--- config.mk ---
export PLATFORM = asap7
export DESIGN_NAME = key_enable_gen
export DESIGN_NICKNAME = d
export VERILOG_FILES = /design/src/rtl/key_enable_gen.sv
export SDC_FILE = /design/constraint.sdc
export NUM_CORES = 1
export LEC_CHECK = 0
export BUFFER_PORTS_ARGS = -buffer_cell BUFx2_ASAP7_75t_R
export CAP_MARGIN = 10
export CORE_MARGIN = 1
export CORE_UTILIZATION = 35
export CORNER = BC
export DETAILED_ROUTE_END_ITERATION = 6
export GPL_TIMING_DRIVEN = 1
export PLACE_DENSITY_LB_ADDON = 0.12
export REMOVE_ABC_BUFFERS = 1
export SYNTH_ARGS = -nofsm -noshare
export SYNTH_HDL_FRONTEND = slang
export SYNTH_SLANG_ARGS = --single-unit
--- constraint.sdc ---
# times in ps, capacitances in fF
create_clock -name clk -period 160 [get_ports clk]
set_clock_uncertainty 5 [all_clocks]
set_input_delay 48 -clock clk [delete_from_list [all_inputs] [get_ports clk]]
set_output_delay 48 -clock clk [all_outputs]
set_load 5 [all_outputs]
--- src/rtl/key_enable_gen.sv ---
// Debounced key front end producing a one-cycle enable strobe per accepted press.
// Define KEY_AUTO_REPEAT_EN to build the auto-repeat strobes while the key is held.
module key_enable_gen #(
  parameter int DEBOUNCE_CYCLES = 4,
  parameter int REPEAT_DELAY    = 8,
  parameter int REPEAT_PERIOD   = 4
) (
  input  logic       clk,
  input  logic       reset,
  input  logic       btn_in,
  output logic       enable,
  output logic       btn_level,
  output logic [7:0] pulse_count
);

  localparam int DB_W = (DEBOUNCE_CYCLES > 2) ? $clog2(DEBOUNCE_CYCLES) : 1;
  localparam logic [DB_W-1:0] DB_LAST = DB_W'(DEBOUNCE_CYCLES - 1);

  if (DEBOUNCE_CYCLES < 2) begin : g_bad_debounce
    $error("key_enable_gen: DEBOUNCE_CYCLES must be >= 2");
  end
  if (REPEAT_DELAY < 1) begin : g_bad_delay
    $error("key_enable_gen: REPEAT_DELAY must be >= 1");
  end
  if (REPEAT_PERIOD < 1) begin : g_bad_period
    $error("key_enable_gen: REPEAT_PERIOD must be >= 1");
  end

  typedef enum logic {
    IDLE = 1'b0,
    HELD = 1'b1
  } state_t;

  logic            s1;
  logic            btn_sync;
  logic [DB_W-1:0] db_cnt;
  logic            level_toggle;
  logic            level_rise;
  logic            level_fall;
  state_t          state;
  state_t          state_nxt;
  logic            strobe;

  // Stage: two-flop synchroniser for the asynchronous key input
  always_ff @(posedge clk) begin
    if (reset) begin
      s1       <= 1'b0;
      btn_sync <= 1'b0;
    end else begin
      s1       <= btn_in;
      btn_sync <= s1;
    end
  end

  // Stage: debounce, level accepted after DEBOUNCE_CYCLES consecutive disagreeing samples
  always_comb begin
    level_toggle = (btn_sync != btn_level) && (db_cnt == DB_LAST);
    level_rise   = level_toggle && !btn_level;
    level_fall   = level_toggle && btn_level;
  end

  always_ff @(posedge clk) begin
    if (reset) begin
      db_cnt    <= '0;
      btn_level <= 1'b0;
    end else if (btn_sync == btn_level) begin
      db_cnt    <= '0;
    end else if (level_toggle) begin
      db_cnt    <= '0;
      btn_level <= ~btn_level;
    end else begin
      db_cnt    <= db_cnt + 1'b1;
    end
  end

`ifdef KEY_AUTO_REPEAT_EN
  localparam int RPT_MAX = (REPEAT_DELAY > REPEAT_PERIOD) ? REPEAT_DELAY : REPEAT_PERIOD;
  localparam int RPT_W   = (RPT_MAX > 2) ? $clog2(RPT_MAX) : 1;
  localparam logic [RPT_W-1:0] DELAY_LAST  = RPT_W'(REPEAT_DELAY - 1);
  localparam logic [RPT_W-1:0] PERIOD_LAST = RPT_W'(REPEAT_PERIOD - 1);

  logic [RPT_W-1:0] rpt_cnt;
  logic [RPT_W-1:0] rpt_cnt_nxt;
  logic             rpt_periodic;
  logic             rpt_periodic_nxt;
  logic             rpt_hit;

  // rpt_periodic selects the repeat period once the initial delay has elapsed
  always_comb begin
    rpt_hit = rpt_periodic ? (rpt_cnt == PERIOD_LAST) : (rpt_cnt == DELAY_LAST);
  end
`endif

  // Stage: press FSM and strobe generation
  always_comb begin
    state_nxt = state;
    strobe    = 1'b0;
`ifdef KEY_AUTO_REPEAT_EN
    rpt_cnt_nxt      = rpt_cnt;
    rpt_periodic_nxt = rpt_periodic;
`endif
    case (state)
      IDLE: begin
        if (level_rise) begin
          state_nxt = HELD;
          strobe    = 1'b1;
`ifdef KEY_AUTO_REPEAT_EN
          rpt_cnt_nxt      = '0;
          rpt_periodic_nxt = 1'b0;
`endif
        end
      end
      HELD: begin
        // A release on a repeat edge takes priority and suppresses the strobe
        if (level_fall) begin
          state_nxt = IDLE;
        end else begin
`ifdef KEY_AUTO_REPEAT_EN
          if (rpt_hit) begin
            strobe           = 1'b1;
            rpt_cnt_nxt      = '0;
            rpt_periodic_nxt = 1'b1;
          end else begin
            rpt_cnt_nxt      = rpt_cnt + 1'b1;
          end
`endif
        end
      end
      default: state_nxt = IDLE;
    endcase
  end

  always_ff @(posedge clk) begin
    if (reset) begin
      state <= IDLE;
`ifdef KEY_AUTO_REPEAT_EN
      rpt_cnt      <= '0;
      rpt_periodic <= 1'b0;
`endif
    end else begin
      state <= state_nxt;
`ifdef KEY_AUTO_REPEAT_EN
      rpt_cnt      <= rpt_cnt_nxt;
      rpt_periodic <= rpt_periodic_nxt;
`endif
    end
  end

  // Stage: registered strobe and wrapping strobe counter
  always_ff @(posedge clk) begin
    if (reset) begin
      enable      <= 1'b0;
      pulse_count <= 8'd0;
    end else begin
      enable <= strobe;
      if (strobe) begin
        pulse_count <= pulse_count + 8'd1;
      end
    end
  end

endmodule

==> summary.md, run 1 <==
Global routing consumed, over all layers together, 3.954% of the routing resources. The post-synthesis instance total came out at 62. TritonCTS built the clock tree. For the number of optimization iterations in the first detailed-route pass, the log shows 2.

The floorplan has 17 rows. Setup repair after global routing could not meet its margin everywhere. The worst setup path is of the reg -> out kind. The via count of the first global-routing pass came out at 536. The logs give 125 for the total of fill cells in the finished design and 1 for the count of synthesis-stage warnings from yosys. Clock-pin slew was measured on the worst setup and hold paths at 20 ps.

In this run the cell area measured after placement is 10.51 sq um. The final reports fail on setup timing. The arrival time of the worst setup path is 111 ps.

In this run the tightest slew margin relative to its limit is 82.61%. The net count of the finished layout is 96. The area of all placed cells without fillers is 12.19 sq um. Summed over all layers, the global routing overflow is 0.

The count of buffers added on input and output ports is 12. The run gives 92.80 um as the detailed placement HPWL. The worst ir drop on vdd came out at 6.322 mV. Timing analysis after detailed placement gives a worst setup slack of -5.521 ps. The logs give 32 ps for the clock latency on the worst-skew pair and 0 for the post-detailed-route DRC marker count. For the pin with the worst max-slew slack, the measured transition is 55.64 ps. The final period demand of the worst path is 164.4 ps, and the highest fanout seen on the critical path is 2.

The worst setup path is launched from a register. The run gives 1 as the maximum level of the CTS H-tree. Counting flops and latches in the post-synthesis netlist gives 14.

Summing the sequential cell areas from Yosys gives 48.44% of the chip area. The logs give 0.009054 uW for the leakage power figure and 107 ps for the required time reported for the critical path endpoint. The run finished, with violations left. The longest clock path from root to sink contains 2 buffers. Post-layout total power: 226.2 uW. The floorplan step defined a die boundary enclosing 47.69 sq um. Counting tap cells, the placed design contains a total of 111 instances.

The netlist uses 20 different library cells. The class of the most critical hold timing path was in -> reg. In the routed layout, each cell is associated on average with a via count of 4.627. The logs give 6083 MHz for the timing-limited maximum frequency and 0 for the max-slew violation total from the final report. The tools report the number of buffers inserted during clock tree synthesis as 3. The synthesis-to-finish area growth works out to 44.64%.

The first-pass GRT wire length was 232 um. The power density normalized to cell area was 18550 mW/mm^2; the number of top-level design ports was 13. The die is 6.906 um wide. The run gives -4.402 ps as the post-route worst setup slack.

At the end of routability-driven placement, the weighted congestion stood at 0.4830. The run gives 3 as the final-report setup violation count. The clock root buffer is BUFx2.

The final layout contains routed wiring with a total length of 139 um. Critical path capture point type: an output port. In this run the remaining antenna-violating nets after routing total 0.

The tools report the diode insertion count for antenna repair as 0. The share of post-route cells with drive strength above 1 was 54.35%; the total count of hold-check failures in the final report was 0. From bottom edge to top edge, the die measures 6.906 um. The tools report the maximum number of pins on one net before global-route repair as 13.

In this run, the number of DRC markers left after iteration 0 of detailed routing was 17. The count of cells in the finished layout, fillers not included, comes to 126. The synthesized netlist occupies a cell area of 8.427 sq um. Core occupancy in the finished layout: 54.64%.

Across the whole layout, storage elements account for 4.082 sq um. Across the run, the number of max-cap violations was 0. The routed layout has 583 vias.

Counting every sink on the clock net gives 14. The initial utilization of the core area, before any placement, comes to 37.78%. The worst path uses 102.8% of the clock period. The synthesized area per cell came out at 0.1359 sq um. The run gives 3.601 sq um as the multi-input logic area. Dividing the detail-routed wire length by the instance count gives 1.103 um. The core region is 22.31 sq um.
[final cells by class]
class                      count  share of cell area, %
sequential                    14                  33.49
timing repair buffer          28                  21.05
inverter                      12                  5.024
tap                           34                  8.134
clock buffer                   4                  2.751
multi-input combinational     34                  29.55
[what timing repair did]
| action | CTS | global route |
|---|---|---|
| setup endpoints to repair | 11 | 8 |
| resized for setup | 17 | 2 |
| setup buffers | 8 | 3 |
| hold buffers | 0 | 0 |
| pin swaps | 0 | 1 |
[cell usage in the layout, fill, tap and decap left out]
cell / count
OR4x2: 2
OR3x1: 4
INVx3: 1
BUFx6f: 3
AND2x2: 3
INVx2: 4
XOR2x2: 2
OA211x2: 3
INVx1: 7
AND3x2: 1
OR4x1: 1
BUFx3: 18
XNOR2x2: 1
XNOR2x1: 1
BUFx2: 9
NOR2x1: 2
AND3x1: 5
OR2x2: 1
OR5x1: 1
OAI21x1: 4
BUFx4f: 2
NAND2x1: 3
DFFHQNx1: 14
[cells by family (layout without fill, tap and decap cells)]
kind of cell / count (synthesis) / after routing / synth area share, %
buf+inv: 14 / 44 / 8.997
flops: 14 / 14 / 48.44
compound gates: 7 / 7 / 9.689
simple gates: 23 / 23 / 25.09
xor+xnor: 4 / 4 / 7.785
[where the power goes]
group	total [uW]	internal, uW	switching, uW
registers	133	132	1.07
clock network	87.0	40.4	46.7
logic	6.05	2.98	3.07
total	226	175	50.8
[worst max-delay path, cell delays in order (launching register included)]
cell and delay, ps:
DFFHQNx1 41, BUFx3 18, INVx3 6, BUFx6f 13
[metrics by stage]
stage	setup TNS [ps]	hold WS, ps
floorplan	-3.940	24.83
global placement	-5.826	25.31
detailed placement	-9.646	25.41
CTS	-5.576	18.66
global route	-19.84	17.29
finish	-7.150	19.05
[registers in the layout, summed over array words and instances, names as in the netlist]
register	count
btn_sync	1
pulse_count	8
db_cnt	2
enable	1
btn_level	1
s1	1
[Yosys cell counts]
| cell | count | area, sq um |
|---|---|---|
| DFFHQNx1 | 14 | 4.082 |
| OAI21x1 | 4 | 0.4666 |
| OR2x2 | 1 | 0.08748 |
| OR5x1 | 1 | 0.1166 |
| XNOR2x2 | 1 | 0.1604 |
| OR4x2 | 1 | 0.1166 |
| OA211x2 | 3 | 0.3499 |
| AND3x2 | 1 | 0.1021 |
| INVx2 | 1 | 0.05832 |
| INVx1 | 11 | 0.4811 |
| NOR2x1 | 2 | 0.1750 |
| BUFx2 | 1 | 0.07290 |
| BUFx6f | 1 | 0.1458 |
| OR3x1 | 4 | 0.3499 |
| XOR2x2 | 2 | 0.3208 |
| XNOR2x1 | 1 | 0.1750 |
| AND2x2 | 3 | 0.2624 |
| OR4x1 | 2 | 0.2041 |
| AND3x1 | 5 | 0.4374 |
| NAND2x1 | 3 | 0.2624 |
[metal layers]
layer / wire length [um] / up-vias / share of wire (%) / track usage, %
M1: - / 260 / - / -
M2: 60 / 289 / 43 / 8.359
M3: 60 / 23 / 43 / 6.372
M6: 0 / 0 / 0 / 0
M5: 8 / 0 / 5.8 / 3.240
M4: 10 / 11 / 7.2 / 1.801
M7: 0 / - / 0 / 0
[worst paths after layout]
path / start / endpoint / slack (ps) / cells after the start
setup reg to reg: db_cnt[0] / pulse_count[5] / 5 / 4
setup / recovery: pulse_count[1] / pulse_count[1] / -4 / 3
hold reg to reg: s1 / btn_sync / 25 / 1
hold / removal: reset / enable / 19 / 2
No activity file was read; power rests on OpenSTA's default activity.
==> run 2, diff against run 1 <==
--- a/config.mk
+++ b/config.mk
@@ -8,7 +8,7 @@
 export BUFFER_PORTS_ARGS = -buffer_cell BUFx2_ASAP7_75t_R
 export CAP_MARGIN = 10
 export CORE_MARGIN = 1
-export CORE_UTILIZATION = 35
+export CORE_UTILIZATION = 45
 export CORNER = BC
 export DETAILED_ROUTE_END_ITERATION = 6
 export GPL_TIMING_DRIVEN = 1
==> summary.md, run 2 (synthesis gave the netlist of run 1 again) <==
The final period demand of the worst path was 161.8 ps; the post-detailed-route DRC marker count was 0. The detailed placement HPWL was 97.10 um; the clock latency on the worst-skew pair was 32 ps. After routing the design area is 12.35 sq um. The tools report the beginning of the worst register-to-register path as btn_level. The final layout contains routed wiring with a total length of 145 um. The number of optimization iterations in the first detailed-route pass came out at 2.

The placeable core region is 17.28 sq um, and the number of sinks driven by the clock tree is 14. Counting along the longest clock path gives a buffer depth of 2. The run gives 0 as the diode insertion count for antenna repair. For this design the ratio of total power to cell area is 18220 mW/mm^2.

The final-report setup violation count was 3; the via count of the first global-routing pass was 574. The run finished, with violations left. The type of the setup path with the least slack is reg -> out. The class of the most critical hold timing path is in -> reg. In the finished design, the share of the clock period the worst path needs comes to 101.1%. Headroom to the max-slew limit came out at 82.52%. The commonest non-fill, non-tap cell in the layout is BUFx3. The checks that failed: setup timing.

Along the worst hold path, the cell count comes to 2. Across the run, the number of max-cap violations was 0. Once the floorplan was initialized, standard cells occupied 48.78% of the core. VDD sags by at most 5.115 mV. The floorplan die width works out to 6.327 um. The measured slew at the worst slew-check pin is 55.92 ps. The remaining antenna violation count after routing was 0; the highest fanout seen on the critical path was 2.

The number of violations reported at the end of detailed-routing iteration 0 is 11, and the timing-limited maximum frequency is 6179 MHz. The die covers 40.03 sq um. The run gives 98 as the layout net count. Entering global routing, the biggest net connects 13 pins.

The number of placed instances, taps included, is 109. STA puts the critical path data arrival time at 109 ps. Register-to-register setup slack: 6 ps. The endpoint of the most critical register-to-register path is pulse_count[7]. The first-pass GRT wire length was 243 um; the synthesis-to-finish area growth was 46.54%. The filler cells instantiated in the layout total 88.

Clock-pin slew on the worst setup and hold paths: 19 ps. The path with the worst hold slack has its endpoint at enable. The register with the most flip-flops was pulse_count. The analysis attributes to cell leakage a power of 0.009454 uW. The per-cell via count in the routed design came out at 4.968. During I/O placement, the number of pins put on the boundary was 13. The vertical die dimension came out at 6.327 um.

Dividing the detail-routed wire length by the instance count gives 1.169 um. The post-route worst setup slack is -1.830 ps, and the post-layout total power is 225.0 uW. The largest registers in the layout are pulse_count: 8 flops, db_cnt: 2 flops. The max-slew violation total from the final report is 0. The worst setup path is launched from a register. TritonCTS created 3 clock buffers. The post-route netlist has 55.32% of its cells at a drive strength greater than 1. The run gives 0 as the number of hold buffers added after CTS.

The congestion estimate from routability-driven global placement came to 0.4869. CTS placed an instance of BUFx2 at the clock tree root. The depth of the worst register-to-register path was 5.

The maximum level of the CTS H-tree was 1. Setup repair after global routing could not meet its margin everywhere. The tools report the critical path capture point type as an output port. The total overflow left after global routing is 0. After floorplanning, the core was divided into 15 placement rows. During placement, the flow inserted port buffers numbering 12.

The logs give 124 for the final instance count without filler cells and 4.940% for the overall track demand over capacity in global routing. The detailed router placed 616 vias in this run. In the layout the commonest cells are BUFx3, DFFHQNx1, BUFx2. The logs give 0 for the total count of hold-check failures in the final report and 10.57 sq um for the placement-stage cell area.

The register with the most flip-flops in the layout has 8 of them. STA puts the critical path data required time at 107 ps. In this run the most critical hold path is launched from reset. TritonCTS built the clock tree.
-- run 2: layer usage --
metal | part of all wire (%) | track usage (%) | routed length, um
M2 | 37 | 9.285 | 54
M3 | 50 | 9.617 | 73
M4 | 6.2 | 2.062 | 9
M5 | 5.5 | 3.372 | 8
M6 | 0 | 0 | 0
M7 | 0 | 0 | 0
-- run 2: how the worst max path moves through the flow --
stage,to,start,cells past startpoint,slack (ps)
2_1_floorplan,pulse_count[7],pulse_count[0],4,-3
3_3_place_gp,pulse_count[7],db_cnt[1],4,-0.3
3_5_place_dp,pulse_count[7],db_cnt[1],4,-2
4_1_cts,pulse_count[1],pulse_count[1],3,-2
5_1_grt,pulse_count[0],pulse_count[0],3,-6
6_report,pulse_count[1],pulse_count[1],3,-2
-- run 2: metrics by stage --
stage | utilization (%) | hold slack (ps) | setup TNS (ps) | setup slack (ps)
after CTS | 69.79 | 19.27 | -3.112 | -2.324
after global routing | 71.48 | 17.79 | -16.28 | -5.553
after floorplan | - | 24.83 | -3.940 | -2.613
after detailed placement | 61.18 | 26.25 | -1.524 | -1.524
after global placement | 61.18 | 25.44 | -0.3317 | -0.3317
final | 71.48 | 19.22 | -3.486 | -1.830
-- run 2: critical path, cell delays in order (launching register included) --
cell	delay, ps
DFFHQNx1	40
BUFx3	18
INVx3	6
BUFx6f	13
-- run 2: layout make-up --
class / count / area (sq um) / area share [%]
flip-flops and latches: 14 / 4.082 / 33.06
multi-input cells: 34 / 3.601 / 29.16
repair buffers: 30 / 2.843 / 23.02
well taps: 30 / 0.8748 / 7.084
inverters: 12 / 0.6124 / 4.959
clock buffers: 4 / 0.3353 / 2.715
-- run 2: power breakdown --
part	internal [uW]	switching [uW]	total (uW)	leakage, uW
Combinational	3.43	3.52	6.96	0.00693
Clock	40.3	44.8	85.1	0.000217
Sequential	132	0.743	133	0.00230
Total	176	49.1	225	0.00945
-- run 2: what timing repair did --
item,CTS,global route
cloned,0,0
setup endpoints to repair,8,9
endpoints found under the hold margin,0,0
gates resized for setup,15,5
setup buffers,9,2
pin swaps,0,1
==> run 3, diff against run 2 <==
--- a/config.mk
+++ b/config.mk
@@ -7,6 +7,7 @@
 export LEC_CHECK = 0
 export BUFFER_PORTS_ARGS = -buffer_cell BUFx2_ASAP7_75t_R
 export CAP_MARGIN = 10
+export CORE_ASPECT_RATIO = 1.1
 export CORE_MARGIN = 1
 export CORE_UTILIZATION = 45
 export CORNER = BC
==> summary.md, run 3 (synthesis gave the netlist of run 1 again) <==
The synthesis-to-finish area growth is 46.20%. The global placer's final weighted congestion is 0.4775. The tightest min-delay check is of the in -> reg type.

The maximum level of the CTS H-tree was 1. The depth of the worst register-to-register path is 4, and the power density normalized to cell area is 18250 mW/mm^2. The clock passes through at most 2 buffers. The path with the worst hold slack has its endpoint at enable. The logs give 126 for the final instance count without filler cells and 49.01 uW for the switching power total. The total area inside the core boundary comes to 17.50 sq um. The register-to-register setup slack is 6 ps, and the count of input and output buffers is 12.

The run gives 0 as the diode insertion count for antenna repair. The tools report the floorplan die area as 40.06 sq um. For the worst setup path, the data arrival time is 109 ps. In this run, placement finished with an instance count of 111.

Setup violations remaining at the end of the flow were counted as 3. The cell sitting at the root of the clock tree is a BUFx2. The run finished, with violations left. In the global route stage, overall resource usage came out at 4.757%. The worst ir drop on vdd is 4.638 mV. The beginning of the worst register-to-register path was db_cnt[1]. Once the floorplan was initialized, standard cells occupied 48.17% of the core. The largest single stage delay on the critical path is 40 ps. The total count of hold-check failures in the final report is 0. The vertical die dimension was 6.539 um. In this run, CTS created clock tree buffers numbering 3. The tools report the critical path capture point type as an output port. The tools report the worst setup path startpoint as pulse_count[1]. The required time reported for the critical path endpoint is 107 ps, and the internal power is 175.9 uW.

The largest registers in the layout are pulse_count: 8 flops, db_cnt: 2 flops. 13 I/O pins were placed. The leakage power figure was 0.009315 uW; the total of fill cells in the finished design was 107. The commonest non-fill, non-tap cell in the layout is BUFx3. Together, buffers and inverters on the worst path number 3.

Layout net count: 98. Sequential cells account for 59.1% of the total power. TritonCTS built the clock tree.

The clock latency on the worst-skew pair is 32 ps. The register with the most flip-flops in the layout has 8 of them. The portion of total power attributed to combinational logic came out at 3.1%. In the layout the commonest cells are BUFx3, DFFHQNx1, BUFx2. The critical path goes through BUFx3 -> INVx3 -> BUFx6f. The type of element launching the critical path is a register. Among cell families on the critical path, the largest total delay comes from flip-flops. The logs give 0 for the number of hold buffers added after CTS and 14 for the number of sinks driven by the clock tree.

The post-route netlist has 55.32% of its cells at a drive strength greater than 1. For this run, the detailed router's first-pass iteration total came to 2. Of the available clock period, the critical path in the final layout requires 101.3%.

The startpoint of the tightest hold check path was reset. The endpoint identified for the worst register-to-register timing path is pulse_count[7]. In the detailed route, the total length drawn on M4 is 12 um. The register with the most flip-flops in the final layout is pulse_count.

For this run, design rule violations remaining after detail routing come to 0. After detailed routing, the number of vias per cell comes to 4.921. The max-slew violation total from the final report is 0, and the measured slew at the worst slew-check pin is 56.57 ps. The maximum number of pins on one net before global-route repair was 13; the post-layout total power was 224.9 uW. Setup total negative slack on the finished layout was measured at -3.182 ps. Setup repair after global routing could not meet its margin everywhere.

The final reports fail on setup timing. Dividing the detail-routed wire length by the instance count gives 1.024 um. Derived from the worst setup path, the maximum achievable clock frequency is 6171 MHz. Clock-pin slew on the worst setup and hold paths: 19 ps. For this design, the slowest cell found on the critical path is DFFHQNx1. Summed over all nets, wire length on M3 after detailed routing comes to 54 um. The number of stages on the worst hold path works out to 2. The routed design could run at a clock period as short as 162.1 ps. Detailed placement ended at an HPWL of 93.20 um. The via count of the first global-routing pass is 580, and the floorplan die width is 6.126 um. The remaining global-route overflow was 0. Once detail routing completed, the nets flagged for antenna violations numbered 0. In this run switching power makes up 21.79% of total power.

Post-route worst setup slack: -2.057 ps. The tools report the routed length on M2 as 54 um. The clock network burns 37.8% of the power.

The highest fanout seen on the critical path works out to 2. Detailed routing inserted a total of 620 vias. After the first detailed-routing iteration, the DRC count stood at 7. The type of the setup path with the least slack was reg -> out.

Wires add up to 129 um. The initialized floorplan defines 16 standard-cell rows. Across the run, the number of max-cap violations was 0. The logs give 233 um for the first-pass GRT wire length and 82.32% for the relative slew slack.
run 3: changes by cell type in the layout (fill, tap and decap cells not counted):
cell    change
BUFx3       +2
BUFx6f      -1
BUFx4f      -1
run 3: area by class of cell:
cell class	instances	area, sq um	area share, %
flip-flops and latches	14	4.082	33.14
multi-input cells	34	3.601	29.23
repair buffers	30	2.756	22.37
well taps	32	0.9331	7.574
inverters	12	0.6124	4.970
clock buffers	4	0.3353	2.722
run 3: what timing repair did:
action,CTS,global route
pin swaps,0,0
setup buffers,9,2
resized for setup,15,2
cloned,0,0
setup endpoints to repair,8,7
run 3: per-stage QoR:
| stage | cell area [sq um] | hold slack, ps | setup WS [ps] | util, % |
|---|---|---|---|---|
| 2_1_floorplan | 8.209 | 24.83 | -2.613 | - |
| 3_3_place_gp | 10.63 | 24.93 | 1.235 | 60.75 |
| 3_5_place_dp | 10.63 | 25.38 | -0.1854 | 60.75 |
| 4_1_cts | 12.12 | 19.28 | -1.479 | 69.25 |
| 5_1_grt | 12.32 | 18.61 | -5.994 | 70.42 |
| 6_report | 12.32 | 19.07 | -2.057 | 70.42 |
run 3: worst register-to-register path, stage by stage, from the launching register on:
cell      delay [ps]
DFFHQNx1          39
OR2x2             25
OR4x2             43
OAI21x1           14
AND3x2            21
run 3: routing by layer:
| layer | up-vias | track usage, % | part of all wire, % |
|---|---|---|---|
| M5 | 0 | 2.948 | 5.4 |
| M7 | - | 0 | 0 |
| M4 | 11 | 2.336 | 9.3 |
| M3 | 31 | 8.091 | 42 |
| M6 | 0 | 0 | 0 |
| M2 | 316 | 10.33 | 42 |
| M1 | 262 | - | - |
run 3: power groups by stage:
stage	registers (uW)	logic, uW	clock network (uW)
after detailed placement	138	6.99	0
after global placement	138	6.96	0
after global routing	133	7.38	89.2
after floorplan	138	3.69	0
after CTS	133	7.01	85.5
final	133	6.97	85.0
run 3: worst max path at each step:
stage,endpoint,slack [ps],depth (start not counted)
floorplan,pulse_count[7],-3,4
global placement,pulse_count[7],1,4
CTS,pulse_count[1],-1,3
global route,pulse_count[1],-6,3
detailed placement,pulse_count[7],-0.2,4
finish,pulse_count[1],-2,3
